<file path="src/rtl/ram_port_arbiter.sv">
// Round-robin arbiter sharing one RAM port between NREQ requesters. A grant is
// held until the RAM reports the matching completion or the wait times out.
// Each requester then gets a one-cycle done or err pulse.
module ram_port_arbiter #(
  parameter int unsigned NREQ    = 3,
  parameter int unsigned AW      = 16,
  parameter int unsigned DW      = 8,
  parameter int unsigned TIMEOUT = 255
) (
  input  logic              clk,
  input  logic              RST,
  input  logic [NREQ-1:0]   req,
  input  logic [NREQ-1:0]   req_we,
  input  logic [NREQ*AW-1:0] req_addr,
  input  logic [NREQ*DW-1:0] req_wdata,
  output logic [NREQ-1:0]   gnt,
  output logic [NREQ-1:0]   done,
  output logic [NREQ-1:0]   err,
  output logic [DW-1:0]     rdata,
  output logic [AW-1:0]     ram_address,
  output logic [DW-1:0]     ram_data_out,
  output logic              ram_read_signal,
  output logic              ram_write_signal,
  input  logic [DW-1:0]     ram_data_in,
  input  logic              ram_done_read,
  input  logic              ram_done_write,
  output logic              busy
);

  localparam int unsigned IW = (NREQ > 1) ? $clog2(NREQ) : 1;
  localparam int unsigned CW = (TIMEOUT > 0) ? $clog2(TIMEOUT + 1) : 1;

  typedef enum logic [1:0] {StIdle, StIssue, StWait, StResp} stateT;

  stateT           stateQ, stateD;
  logic [IW-1:0]   rrQ, rrD;
  logic [IW-1:0]   idxQ, idxD;
  logic            weQ, weD;
  logic [AW-1:0]   addrQ, addrD;
  logic [DW-1:0]   wdataQ, wdataD;
  logic [CW-1:0]   cntQ, cntD;
  logic [NREQ-1:0] gntQ, gntD;
  logic [NREQ-1:0] doneQ, doneD;
  logic [NREQ-1:0] errQ, errD;
  logic [DW-1:0]   rdataQ, rdataD;
  logic [AW-1:0]   ramAddrQ, ramAddrD;
  logic [DW-1:0]   ramDataQ, ramDataD;
  logic            rdQ, rdD;
  logic            wrQ, wrD;

  logic [IW-1:0]   hiIdx, loIdx, pickIdx;
  logic            hiAny;
  logic            matchDone;

  // Round-robin pick: lowest requester above the pointer, else lowest overall (wrap).
  always_comb begin
    hiIdx = '0;
    loIdx = '0;
    hiAny = 1'b0;
    for (int i = int'(NREQ) - 1; i >= 0; i--) begin
      if (req[i]) begin
        loIdx = IW'(i);
        if (i > int'(rrQ)) begin
          hiIdx = IW'(i);
          hiAny = 1'b1;
        end
      end
    end
    pickIdx = hiAny ? hiIdx : loIdx;
  end

  // Only the completion matching the access direction ends the wait.
  assign matchDone = weQ ? ram_done_write : ram_done_read;

  // Next-state and registered-output logic for the access sequence.
  always_comb begin
    stateD   = stateQ;
    rrD      = rrQ;
    idxD     = idxQ;
    weD      = weQ;
    addrD    = addrQ;
    wdataD   = wdataQ;
    cntD     = cntQ;
    gntD     = gntQ;
    doneD    = '0;
    errD     = '0;
    rdataD   = rdataQ;
    ramAddrD = ramAddrQ;
    ramDataD = ramDataQ;
    rdD      = rdQ;
    wrD      = wrQ;
    unique case (stateQ)
      StIdle: begin
        if (|req) begin
          idxD   = pickIdx;
          weD    = req_we[pickIdx];
          addrD  = req_addr[pickIdx*AW +: AW];
          wdataD = req_wdata[pickIdx*DW +: DW];
          gntD   = NREQ'(1) << pickIdx;
          stateD = StIssue;
        end
      end
      StIssue: begin
        ramAddrD = addrQ;
        ramDataD = wdataQ;
        rdD      = ~weQ;
        wrD      = weQ;
        cntD     = '0;
        stateD   = StWait;
      end
      StWait: begin
        if (matchDone) begin
          if (!weQ) begin
            rdataD = ram_data_in;
          end
          rdD    = 1'b0;
          wrD    = 1'b0;
          doneD  = NREQ'(1) << idxQ;
          stateD = StResp;
        end else if (cntQ == CW'(TIMEOUT)) begin
          rdD    = 1'b0;
          wrD    = 1'b0;
          errD   = NREQ'(1) << idxQ;
          stateD = StResp;
        end else begin
          cntD = cntQ + CW'(1);
        end
      end
      StResp: begin
        // done/err pulse is visible during this state; release the port.
        gntD   = '0;
        rrD    = idxQ;
        stateD = StIdle;
      end
      default: stateD = StIdle;
    endcase
  end

  // State and output registers; reset clears everything at once.
  always_ff @(posedge clk or posedge RST) begin
    if (RST) begin
      stateQ   <= StIdle;
      rrQ      <= IW'(NREQ - 1);
      idxQ     <= '0;
      weQ      <= 1'b0;
      addrQ    <= '0;
      wdataQ   <= '0;
      cntQ     <= '0;
      gntQ     <= '0;
      doneQ    <= '0;
      errQ     <= '0;
      rdataQ   <= '0;
      ramAddrQ <= '0;
      ramDataQ <= '0;
      rdQ      <= 1'b0;
      wrQ      <= 1'b0;
    end else begin
      stateQ   <= stateD;
      rrQ      <= rrD;
      idxQ     <= idxD;
      weQ      <= weD;
      addrQ    <= addrD;
      wdataQ   <= wdataD;
      cntQ     <= cntD;
      gntQ     <= gntD;
      doneQ    <= doneD;
      errQ     <= errD;
      rdataQ   <= rdataD;
      ramAddrQ <= ramAddrD;
      ramDataQ <= ramDataD;
      rdQ      <= rdD;
      wrQ      <= wrD;
    end
  end

  assign gnt              = gntQ;
  assign done             = doneQ;
  assign err              = errQ;
  assign rdata            = rdataQ;
  assign ram_address      = ramAddrQ;
  assign ram_data_out     = ramDataQ;
  assign ram_read_signal  = rdQ;
  assign ram_write_signal = wrQ;
  assign busy             = (stateQ != StIdle);

endmodule

</file>
<file path="config.mk">
export PLATFORM = ihp-sg13g2
export DESIGN_NAME = ram_port_arbiter
export DESIGN_NICKNAME = d
export VERILOG_FILES = /design/src/rtl/ram_port_arbiter.sv
export SDC_FILE = /design/constraint.sdc
export NUM_CORES = 1
export LEC_CHECK = 0
export ABC_CLOCK_PERIOD_IN_PS = 1800
export BUFFER_PORTS_ARGS = -buffer_cell sg13g2_buf_2
export CORE_MARGIN = 22
export CORE_UTILIZATION = 47
export DETAILED_ROUTE_END_ITERATION = 10
export GPL_TIMING_DRIVEN = 0
export PLACE_DENSITY = 0.83
export SLEW_MARGIN = 25
export SYNTH_ARGS = -nofsm -noshare
export SYNTH_HDL_FRONTEND = slang
export SYNTH_SLANG_ARGS = --single-unit
export TNS_END_PERCENT = 30
</file>
<file path="constraint.sdc">
create_clock -name clk -period 1.8 [get_ports clk]
set_clock_uncertainty 0.15 [all_clocks]
set_input_delay 0.18 -clock clk [delete_from_list [all_inputs] [get_ports clk]]
set_output_delay 0.18 -clock clk [all_outputs]
set_load 0.02 [all_outputs]
</file>
==> reports/results.txt, run 1 <==
Syn Area/Cell - 20.4 um^2
clk sinks - 82
Final Max Slew Viols - 0
critical path peak fanout - 8
die area - 27,400 um^2
antenna violations before repair - 0
CTS root buffer - buf_4
Overflow after GRT - 0
worst endpoint required time - 1.86 ns
Slew HR - 84.7%
setup slack after layout - 0.0653 ns
Int Pwr - 5.55 mW
Max-Cap Viols - 0
Mapped Nets - 430
setup_tns - 0 ns
Initial Util - 48.9%
ANT nets after route - 0
post-placement setup slack - 0.0219 ns
TritonCTS clock tree - done
Die H - 165 um
WL per Instance - 32.7 um
CP arrival - 1.80 ns
FP Rows - 31
Leak Pwr - 356 nW
Reg clk slew, reported paths - 0.04 ns
power density cells - 760 nW/um^2
TritonCTS Buffers - 17
cells on worst reg2reg path - 9
GP Congestion - 0.581
Fillers - 571
vias in the first global route - 3,808
post-synthesis sequential area ratio - 58.0%
PortBufs - 133
maximum clock insertion buffer count - 2
total core area - 14,200 um^2
Hold Path Depth - 4
die width - 165 um
fin nets - 687
Setup Crit Path Kind - input pin to flip-flop
# Taps - 0
first-pass GRT wire length - 29.3 mm
final instance area - 10,100 um^2
critical path startpoint category - input pin
via count - 3,696
# Post-CTS Setup Buffers - 0
synthesized instance count - 340
Synth cell types - 29
critical path startpoint - req[0]
Final HPWL DP - 13.1 mm
DR pass1 iterations - 4
Cell Area, Synth - 6930 um^2
Vias/cell - 6.07
H-tree depth reported by CTS - 4
hold path endpoint - done[0]
hold_ws - 0.0745 ns
CP Capture Type - flip-flop
area delta synth->final - 45.4%
Yosys warning count - 1
minimum clock period - 1.73 ns
final std cells w/o fill - 609
initial DRC count - 215
Comb pwr share - 33.5%
outcome - finished, violations left
FF-to-FF End - addrQ[11]
Post-route DRC - 0
R2R setup slack - 0.10 ns
min-delay worst type - input pin to flip-flop
failing checks - max-fanout violations
gr usage total - 10.0%
max-fanout violation count - 1
clock power share - 15.5%
fmax - 0.576 GHz
register bit total from synthesis - 82
Post-DP Area - 8340 um^2
Clk Latency, worst-skew pair - 0.33 ns
pin count of the biggest net entering global routing - 17
Top-Level Pins - 134
share of cells above drive strength 1 - 28.9%
final-report hold violation count - 0
min-delay src - ram_done_write
ANT cells - 0
R2R Path Start - stateQ[1]
final period utilization - 96.4%
peak supply drop - 0.00957 V
Psw - 2.11 mW
final WL - 19.9 mm
Sw Share - 27.6%
placed cell count - 501
Worst Tran Pin Value - 0.384 ns
Setup Viol. Count Final - 0
sequential fraction of design power - 51.0%
[Yosys cell counts, drive strengths merged]
master	n	area, um^2
a21o	3	38.1
a21oi	12	114
a22oi	27	293
and2	4	36.3
and4	2	29.0
buf	17	200
dfrbpq	82	4020
inv	9	54.4
mux2	61	1110
nand2	60	435
nand2b	9	87.1
nand3	11	99.8
nand4	2	21.8
nor2	12	94.3
nor2b	3	30.8
nor3	9	96.2
nor4	2	32.7
o21ai	14	127
xnor2	1	14.5
[kinds of logic (layout without fill, tap and decap cells)]
group,after synthesis,count (layout),share of synthesized area (%)
AOI/OAI and AO/OA,56,56,8.26
xor gates and xnor gates,1,1,0.210
and+or+nand+nor,114,114,13.9
muxes,61,61,16.0
buffers and inverters,26,295,3.67
DFF,82,82,58.0
[layout make-up]
type	instances	area, um^2	share of cell area (%)
clock inverter	14	76.2	0.756
inverter	9	56.2	0.558
multi-input combinational	232	2660	26.4
buffer	16	192	1.91
timing repair buffer	239	2680	26.6
clock buffer	17	392	3.89
sequential	82	4020	39.9
[stage by stage]
stage | util [%] | power (mW)
after global placement | 57.4 | 5.94
after detailed placement | 58.8 | 6.13
after floorplan | - | 5.28
after CTS | 71.0 | 7.55
final | 71.1 | 7.66
after global routing | 71.1 | 7.99
[per-layer routing]
metal	GRT usage [%]	wire length (um)	part of all wire [%]
Metal4	1.10	1370	6.9
Metal2	27.9	11100	56
Metal3	13.0	7440	37
Metal5	0	0	0
[critical path: stages]
cell and delay, ns:
dlygate4sd3_1 0.37, buf_2 0.09, nor2_1 0.09, a21oi_1 0.07, nor3_2 0.12, buf_1 0.25
buf_8 0.14, a22oi_1 0.08, nand2_1 0.04, dlygate4sd3_1 0.36
[power groups by stage]
| stage | Clock [mW] | Combinational (mW) | Sequential, mW |
|---|---|---|---|
| finish | 1.19 | 2.57 | 3.91 |
| global route | 1.27 | 2.77 | 3.96 |
| CTS | 1.20 | 2.47 | 3.88 |
| detailed placement | 0 | 2.23 | 3.90 |
| global placement | 0 | 2.07 | 3.87 |
| floorplan | 0 | 1.23 | 4.05 |
[repair_timing]
item                                    4_1_cts  5_1_grt
endpoints found under the setup margin        0       21
hold buffers                                 77        0
resized for setup                             0        4
endpoints found under the hold margin        34        0
[cell usage in the layout (no fill, tap or decap), types with 3 or more instances in the layout]
cell type	netlist	final
a21oi_1	11	11
a22oi_1	27	27
and2_1	4	4
buf_1	5	30
buf_2	7	143
buf_4	2	3
buf_8	3	19
dfrbpq_1	82	82
dlygate4sd3_1	0	77
inv_1	8	21
mux2_1	61	61
nand2_1	60	60
nand2b_1	8	8
nand3_1	11	11
nor2_1	10	10
nor3_1	7	7
o21ai_1	14	14
[flip-flops by register name, indices dropped and copies added, names as in the netlist]
name              cells
ram_read_signal       1
ram_address          16
err                   3
addrQ                16
rdata                 8
wdataQ                8
stateQ                2
ram_write_signal      1
gnt                   3
rrQ                   2
done                  3
cntQ                  8
idxQ                  2
weQ                   1
ram_data_out          8
[how the worst max path moves through the flow]
stage,to,slack [ns],cells past startpoint
3_3_place_gp,gnt[1],0.24,2
4_1_cts,weQ,0.03,11
6_report,addrQ[7],0.07,10
5_1_grt,addrQ[7],-0.000008,10
3_5_place_dp,weQ,0.02,10
2_1_floorplan,addrQ[0],0.55,1
Note: power is estimated with default switching activity, not from simulation.
==> run 2: changes to the inputs <==
- CORE_ASPECT_RATIO: default -> 1.4
==> reports/results.txt, run 2 (synthesis gave the netlist of run 1 again) <==
fmax - 0.602 GHz (+4.5%)
Top-Level Pins - 134 (unchanged)
initial DRC count - 180 (-16%)
PortBufs - 133 (unchanged)
minimum clock period - 1.66 ns (-0.0747 ns)
CP arrival - 1.68 ns (-0.12 ns)
DR pass1 iterations - 4 (unchanged)
Max stage delay cell, worst path - dfrbpq_1
outcome - finished, violations left
placed cell count - 502 (+0.20%)
Overflow after GRT - 0 (unchanged)
total core area - 14,300 um^2 (+0.88%)
via count - 3,326 (-10%)
Clk Latency, worst-skew pair - 0.29 ns (-0.04 ns)
Max-Cap Viols - 0 (unchanged)
FP Rows - 37 (+19%)
fin nets - 648 (-5.7%)
worst endpoint required time - 1.82 ns (-0.04 ns)
die area - 27,500 um^2 (+0.55%)
Fillers - 642 (+12%)
Multi-input gate area - 2660 um^2 (about the same)
min-delay worst type - input pin to flip-flop
FF-to-FF End - wdataQ[0]
failing checks - max-fanout violations
critical path peak fanout - 8 (unchanged)
R2R setup slack - 0.14 ns (+0.04 ns)
Final HPWL DP - 13.0 mm (-0.21%)
pin count of the biggest net entering global routing - 17 (unchanged)
share of cells above drive strength 1 - 30.4% (+1.5 points)
commonest non-fill, non-tap cells in the layout - buf_2 (141), dfrbpq_1 (82), mux2_1 (61), nand2_1 (60), dlygate4sd3_1 (36)
critical-path cell list - a21oi_1 -> o21ai_1 -> buf_2 -> buf_2 -> buf_4 -> buf_1 -> mux2_1 -> nand2_1 -> nand2_1
final-report hold violation count - 0 (unchanged)
critical path startpoint - rrQ[1]
Leak Pwr - 370 nW (+3.8%)
flip-flop and latch area - 4020 um^2 (unchanged)
gr usage total - 8.58% (-1.4 points)
Post-route DRC - 0 (unchanged)
Slew HR - 85.5% (+0.84 points)
GP Congestion - 0.578 (-0.48%)
WL per Instance - 29.9 um (-8.7%)
Vias/cell - 5.84 (-3.9%)
final std cells w/o fill - 570 (-6.4%)
critical path startpoint category - flip-flop
clk sinks - 82 (unchanged)
CP max stage delay - 0.23 ns (-0.14 ns)
Final Max Slew Viols - 0 (unchanged)
Setup Crit Path Kind - flip-flop to flip-flop
vias in the first global route - 3,445 (-9.5%)
peak supply drop - 0.00850 V (-11%)
H-tree depth reported by CTS - 4 (unchanged)
RSZ-0062 raised after global routing - false
# Taps - 0 (unchanged)
R2R Path Start - rrQ[1]
hold path endpoint - addrQ[10]
hold_ws - 0.0149 ns (-0.0596 ns)
final WL - 17.0 mm (-15%)
die width - 147 um (-11%)
first-pass GRT wire length - 25.8 mm (-12%)
cells on worst reg2reg path - 9 (unchanged)
ANT nets after route - 0 (unchanged)
most common cell after layout, fill and taps aside - buf_2
CTS root buffer - buf_8
TritonCTS Buffers - 17 (unchanged)
area delta synth->final - 41.0%
Hold Path Depth - 4 (unchanged)
ANT cells - 0 (unchanged)
Setup Viol. Count Final - 0 (unchanged)
# Post-CTS Setup Buffers - 0 (unchanged)
Die H - 188 um (+13%)
Reg clk slew, reported paths - 0.03 ns (about the same)
max-fanout violation count - 1 (unchanged)
CP Capture Type - flip-flop
Tot Pwr - 8.10 mW (+5.8%)
TritonCTS clock tree - done
min-delay src - req_addr[10]
maximum clock insertion buffer count - 2 (unchanged)
Worst Tran Pin Value - 0.363 ns (-0.0210 ns)
antenna violations before repair - 0 (unchanged)
setup_tns - 0 ns (unchanged)
power density cells - 830 nW/um^2 (+9.1%)
final period utilization - 92.2% (-4.1 points)
Initial Util - 48.5% (-0.43 points)
run 2: what timing repair did:
action	CTS	global route
hold buffers	36	0
setup endpoints to repair	0	13
resized for setup	0	1
hold endpoints to repair	34	0
run 2: routing by layer:
metal   up-vias  track usage [%]  routed length, um
Metal4        0            0.514                570
Metal3       82             11.7               6650
Metal2     1524             23.6               9820
Metal5        -                0                  0
Metal1     1720                -                  -
run 2: worst max path at each step:
stage	to	slack, ns	depth (start not counted)
2_1_floorplan	addrQ[0]	0.55	1
3_3_place_gp	rdata[6]	0.24	2
3_5_place_dp	wdataQ[0]	0.03	10
4_1_cts	wdataQ[0]	0.05	9
5_1_grt	addrQ[15]	0.08	9
6_report	wdataQ[0]	0.14	9
run 2: metrics by stage:
stage | util [%] | worst slack, ns | area, um^2
after CTS | 68.3 | 0.0494 | 9760
after global placement | 56.9 | 0.237 | 8140
after detailed placement | 58.4 | 0.0333 | 8350
final | 68.3 | 0.140 | 9770
after floorplan | - | 0.548 | 6930
after global routing | 68.3 | 0.0809 | 9770
run 2: layout make-up:
class | count | share of cell area, %
Clock inverter | 14 | 0.780
Multi-Input combinational cell | 232 | 27.2
Clock buffer | 17 | 7.67
Buffer | 17 | 2.04
Sequential cell | 82 | 41.1
Inverter | 9 | 0.576
Timing Repair Buffer | 199 | 20.6
run 2: worst max-delay path: cells and delay by family (launching register included):
| family | cells | cell delay (ns) |
|---|---|---|
| buffers and inverters | 4 | 0.65 |
| multiplexers | 1 | 0.22 |
| AO/OA/AOI/OAI | 2 | 0.19 |
| flip-flops | 1 | 0.23 |
| AND/OR/NAND/NOR | 2 | 0.10 |
run 2: power by group:
| part | total (mW) | switching (mW) | internal [mW] |
|---|---|---|---|
| sequential | 3.88 | 0.302 | 3.58 |
| combinational | 2.27 | 1.17 | 1.10 |
| clock | 1.95 | 0.596 | 1.35 |
==> run 3: changes to the inputs <==
- CORE_UTILIZATION: 47 -> 48
- CTS_BUF_LIST: default -> sg13g2_buf_8
- PLACE_DENSITY: 0.83 -> 0.85
==> reports/results.txt, run 3 (synthesis gave the netlist of run 1 again) <==
worst endpoint required time - 1.76 ns (-0.06 ns)
WL per Instance - 29.6 um (-1.1%)
critical-path cell list - a21oi_1 -> o21ai_1 -> buf_2 -> buf_2 -> buf_4 -> buf_1 -> mux2_1 -> nand2_1 -> nand2_1
first-pass GRT wire length - 24.7 mm (-4.3%)
hold_ws - 0.0139 ns (-0.000970 ns)
Vias/cell - 5.92 (+1.5%)
initial DRC count - 189 (+5.0%)
most common cell after layout, fill and taps aside - buf_2
Multi-input gate area - 2660 um^2 (unchanged)
# Post-CTS Setup Buffers - 0 (unchanged)
Clk Latency, worst-skew pair - 0.23 ns (-0.06 ns)
Max-Cap Viols - 0 (unchanged)
R2R Path Start - rrQ[1]
critical path peak fanout - 8 (unchanged)
Slew HR - 85.7% (+0.22 points)
Final HPWL DP - 12.8 mm (-1.6%)
sequential fraction of design power - 52.9% (+5.0 points)
outcome - finished, violations left
Levels on crit path - 9 (unchanged)
Initial Util - 48.9% (+0.46 points)
area delta synth->final - 35.0%
fin nets - 644 (-0.62%)
CP Capture Type - flip-flop
Max stage delay cell, worst path - buf_1
PortBufs - 133 (unchanged)
minimum clock period - 1.71 ns (+0.0479 ns)
vias in the first global route - 3,399 (-1.3%)
CP arrival - 1.67 ns (about the same)
GP Congestion - 0.600 (+3.7%)
share of cells above drive strength 1 - 30.6% (+0.21 points)
clk sinks - 82 (unchanged)
Reg clk slew, reported paths - 0.03 ns (about the same)
CTS root buffer - buf_8
Post-route DRC - 0 (unchanged)
max-fanout violation count - 1 (unchanged)
pin count of the biggest net entering global routing - 17 (unchanged)
peak supply drop - 0.00788 V (-7.3%)
Setup Viol. Count Final - 0 (unchanged)
Comb pwr share - 30.8% (+2.7 points)
commonest non-fill, non-tap cells in the layout - buf_2 (141), dfrbpq_1 (82), mux2_1 (61), nand2_1 (60), buf_1 (34)
Int Pwr - 5.39 mW (-11%)
final WL - 16.7 mm (-1.8%)
fmax - 0.586 GHz (-2.8%)
TritonCTS clock tree - done
via count - 3,353 (+0.81%)
clock power share - 16.3% (-7.7 points)
setup slack after layout - 0.0921 ns (-0.0479 ns)
CP Buf/Inv Count - 4 (unchanged)
final instance area - 9360 um^2 (-4.2%)
antenna violations before repair - 0 (unchanged)
Final Max Slew Viols - 0 (unchanged)
critical path startpoint - rrQ[1]
Sw Share - 26.6% (+1.1 points)
TritonCTS Buffers - 17 (unchanged)
Top-Level Pins - 134 (unchanged)
maximum clock insertion buffer count - 2 (unchanged)
Worst Tran Pin Value - 0.358 ns (-0.00550 ns)
min-delay worst type - input pin to flip-flop
critical path startpoint category - flip-flop
post-placement setup slack - -0.0204 ns (-0.0536 ns)
Setup Crit Path Kind - flip-flop to flip-flop
Die H - 186 um (-0.80%)
Util after Layout - 66.1% (-2.3 points)
# Taps - 0 (unchanged)
Post-DP Area - 8350 um^2 (unchanged)
die width - 146 um (-0.73%)
Leak Pwr - 377 nW (+1.9%)
ANT cells - 0 (unchanged)
ANT nets after route - 0 (unchanged)
Psw - 1.95 mW (-5.6%)
final-report hold violation count - 0 (unchanged)
Overflow after GRT - 0 (unchanged)
flip-flop and latch area - 4020 um^2 (unchanged)
power density cells - 785 nW/um^2 (-5.4%)
RSZ-0062 raised after global routing - false
final period utilization - 94.9% (+2.7 points)
FF-to-FF End - addrQ[3]
cells on worst reg2reg path - 9 (unchanged)
R2R setup slack - 0.09 ns (-0.05 ns)
DR pass1 iterations - 4 (unchanged)
FP Rows - 37 (unchanged)
failing checks - max-fanout violations
gr usage total - 8.48% (-0.10 points)
total core area - 14,200 um^2 (-0.94%)
H-tree depth reported by CTS - 4 (unchanged)
CP top delay family - buffers and inverters
CP max stage delay - 0.23 ns (about the same)
Critical Path Sink - addrQ[3]
die area - 27,100 um^2 (-1.5%)
Fillers - 669 (+4.2%)
run 3: cell count changes in the layout (fill, tap and decap cells not counted):
cell,change
buf_16,-16
buf_8,+16
dlygate4sd3_1,-4
run 3: final cells by class:
type                    instances  area share [%]
repair buffers                195            20.8
clock buffers                  17            4.29
inverters                       9           0.601
plain buffers                  17            2.13
multi-input cells             232            28.4
clock inverters                14           0.814
flip-flops and latches         82            42.9
run 3: worst min-delay path by stage:
stage / startpoint / to / slack [ns] / cells past startpoint
floorplan: cntQ[7] / cntQ[7] / 0.13 / 2
global placement: gnt[1] / gnt[1] / 0.13 / 2
detailed placement: gnt[1] / gnt[1] / 0.15 / 2
CTS: req_addr[42] / addrQ[10] / 0.0005 / 3
global route: req_addr[45] / addrQ[13] / 0.006 / 3
finish: req_addr[45] / addrQ[13] / 0.01 / 3
run 3: metrics by stage:
step                      instances  power, mW  setup TNS (ns)
after floorplan                 340       5.28               0
after global placement          473       5.95               0
after detailed placement        502       6.11         -0.0896
after CTS                       564       7.36               0
after global routing            566       7.68               0
final                           566       7.34               0
run 3: metal layers:
layer	vias to the layer above	wire length (um)	GRT usage, %
Metal5	-	0	0
Metal4	0	767	0.911
Metal3	107	6420	11.5
Metal2	1533	9540	23.3
Metal1	1713	-	-
run 3: tightest hold or removal path, delay by kind of cell:
family / cells / cell delay (ns)
buf+inv: 1 / 0.05
simple gates: 1 / 0.03
compound gates: 1 / 0.06
run 3: power groups by stage:
stage,Clock [mW],Combinational (mW),Sequential [mW]
global route,1.28,2.45,3.95
floorplan,0,1.23,4.05
detailed placement,0,2.21,3.90
global placement,0,2.07,3.88
CTS,1.22,2.25,3.89
finish,1.20,2.26,3.88
run 3: what timing repair did:
action,4_1_cts,5_1_grt
endpoints found under the hold margin,31,1
resized for setup,0,1
setup endpoints to repair,0,14
hold buffers,31,1
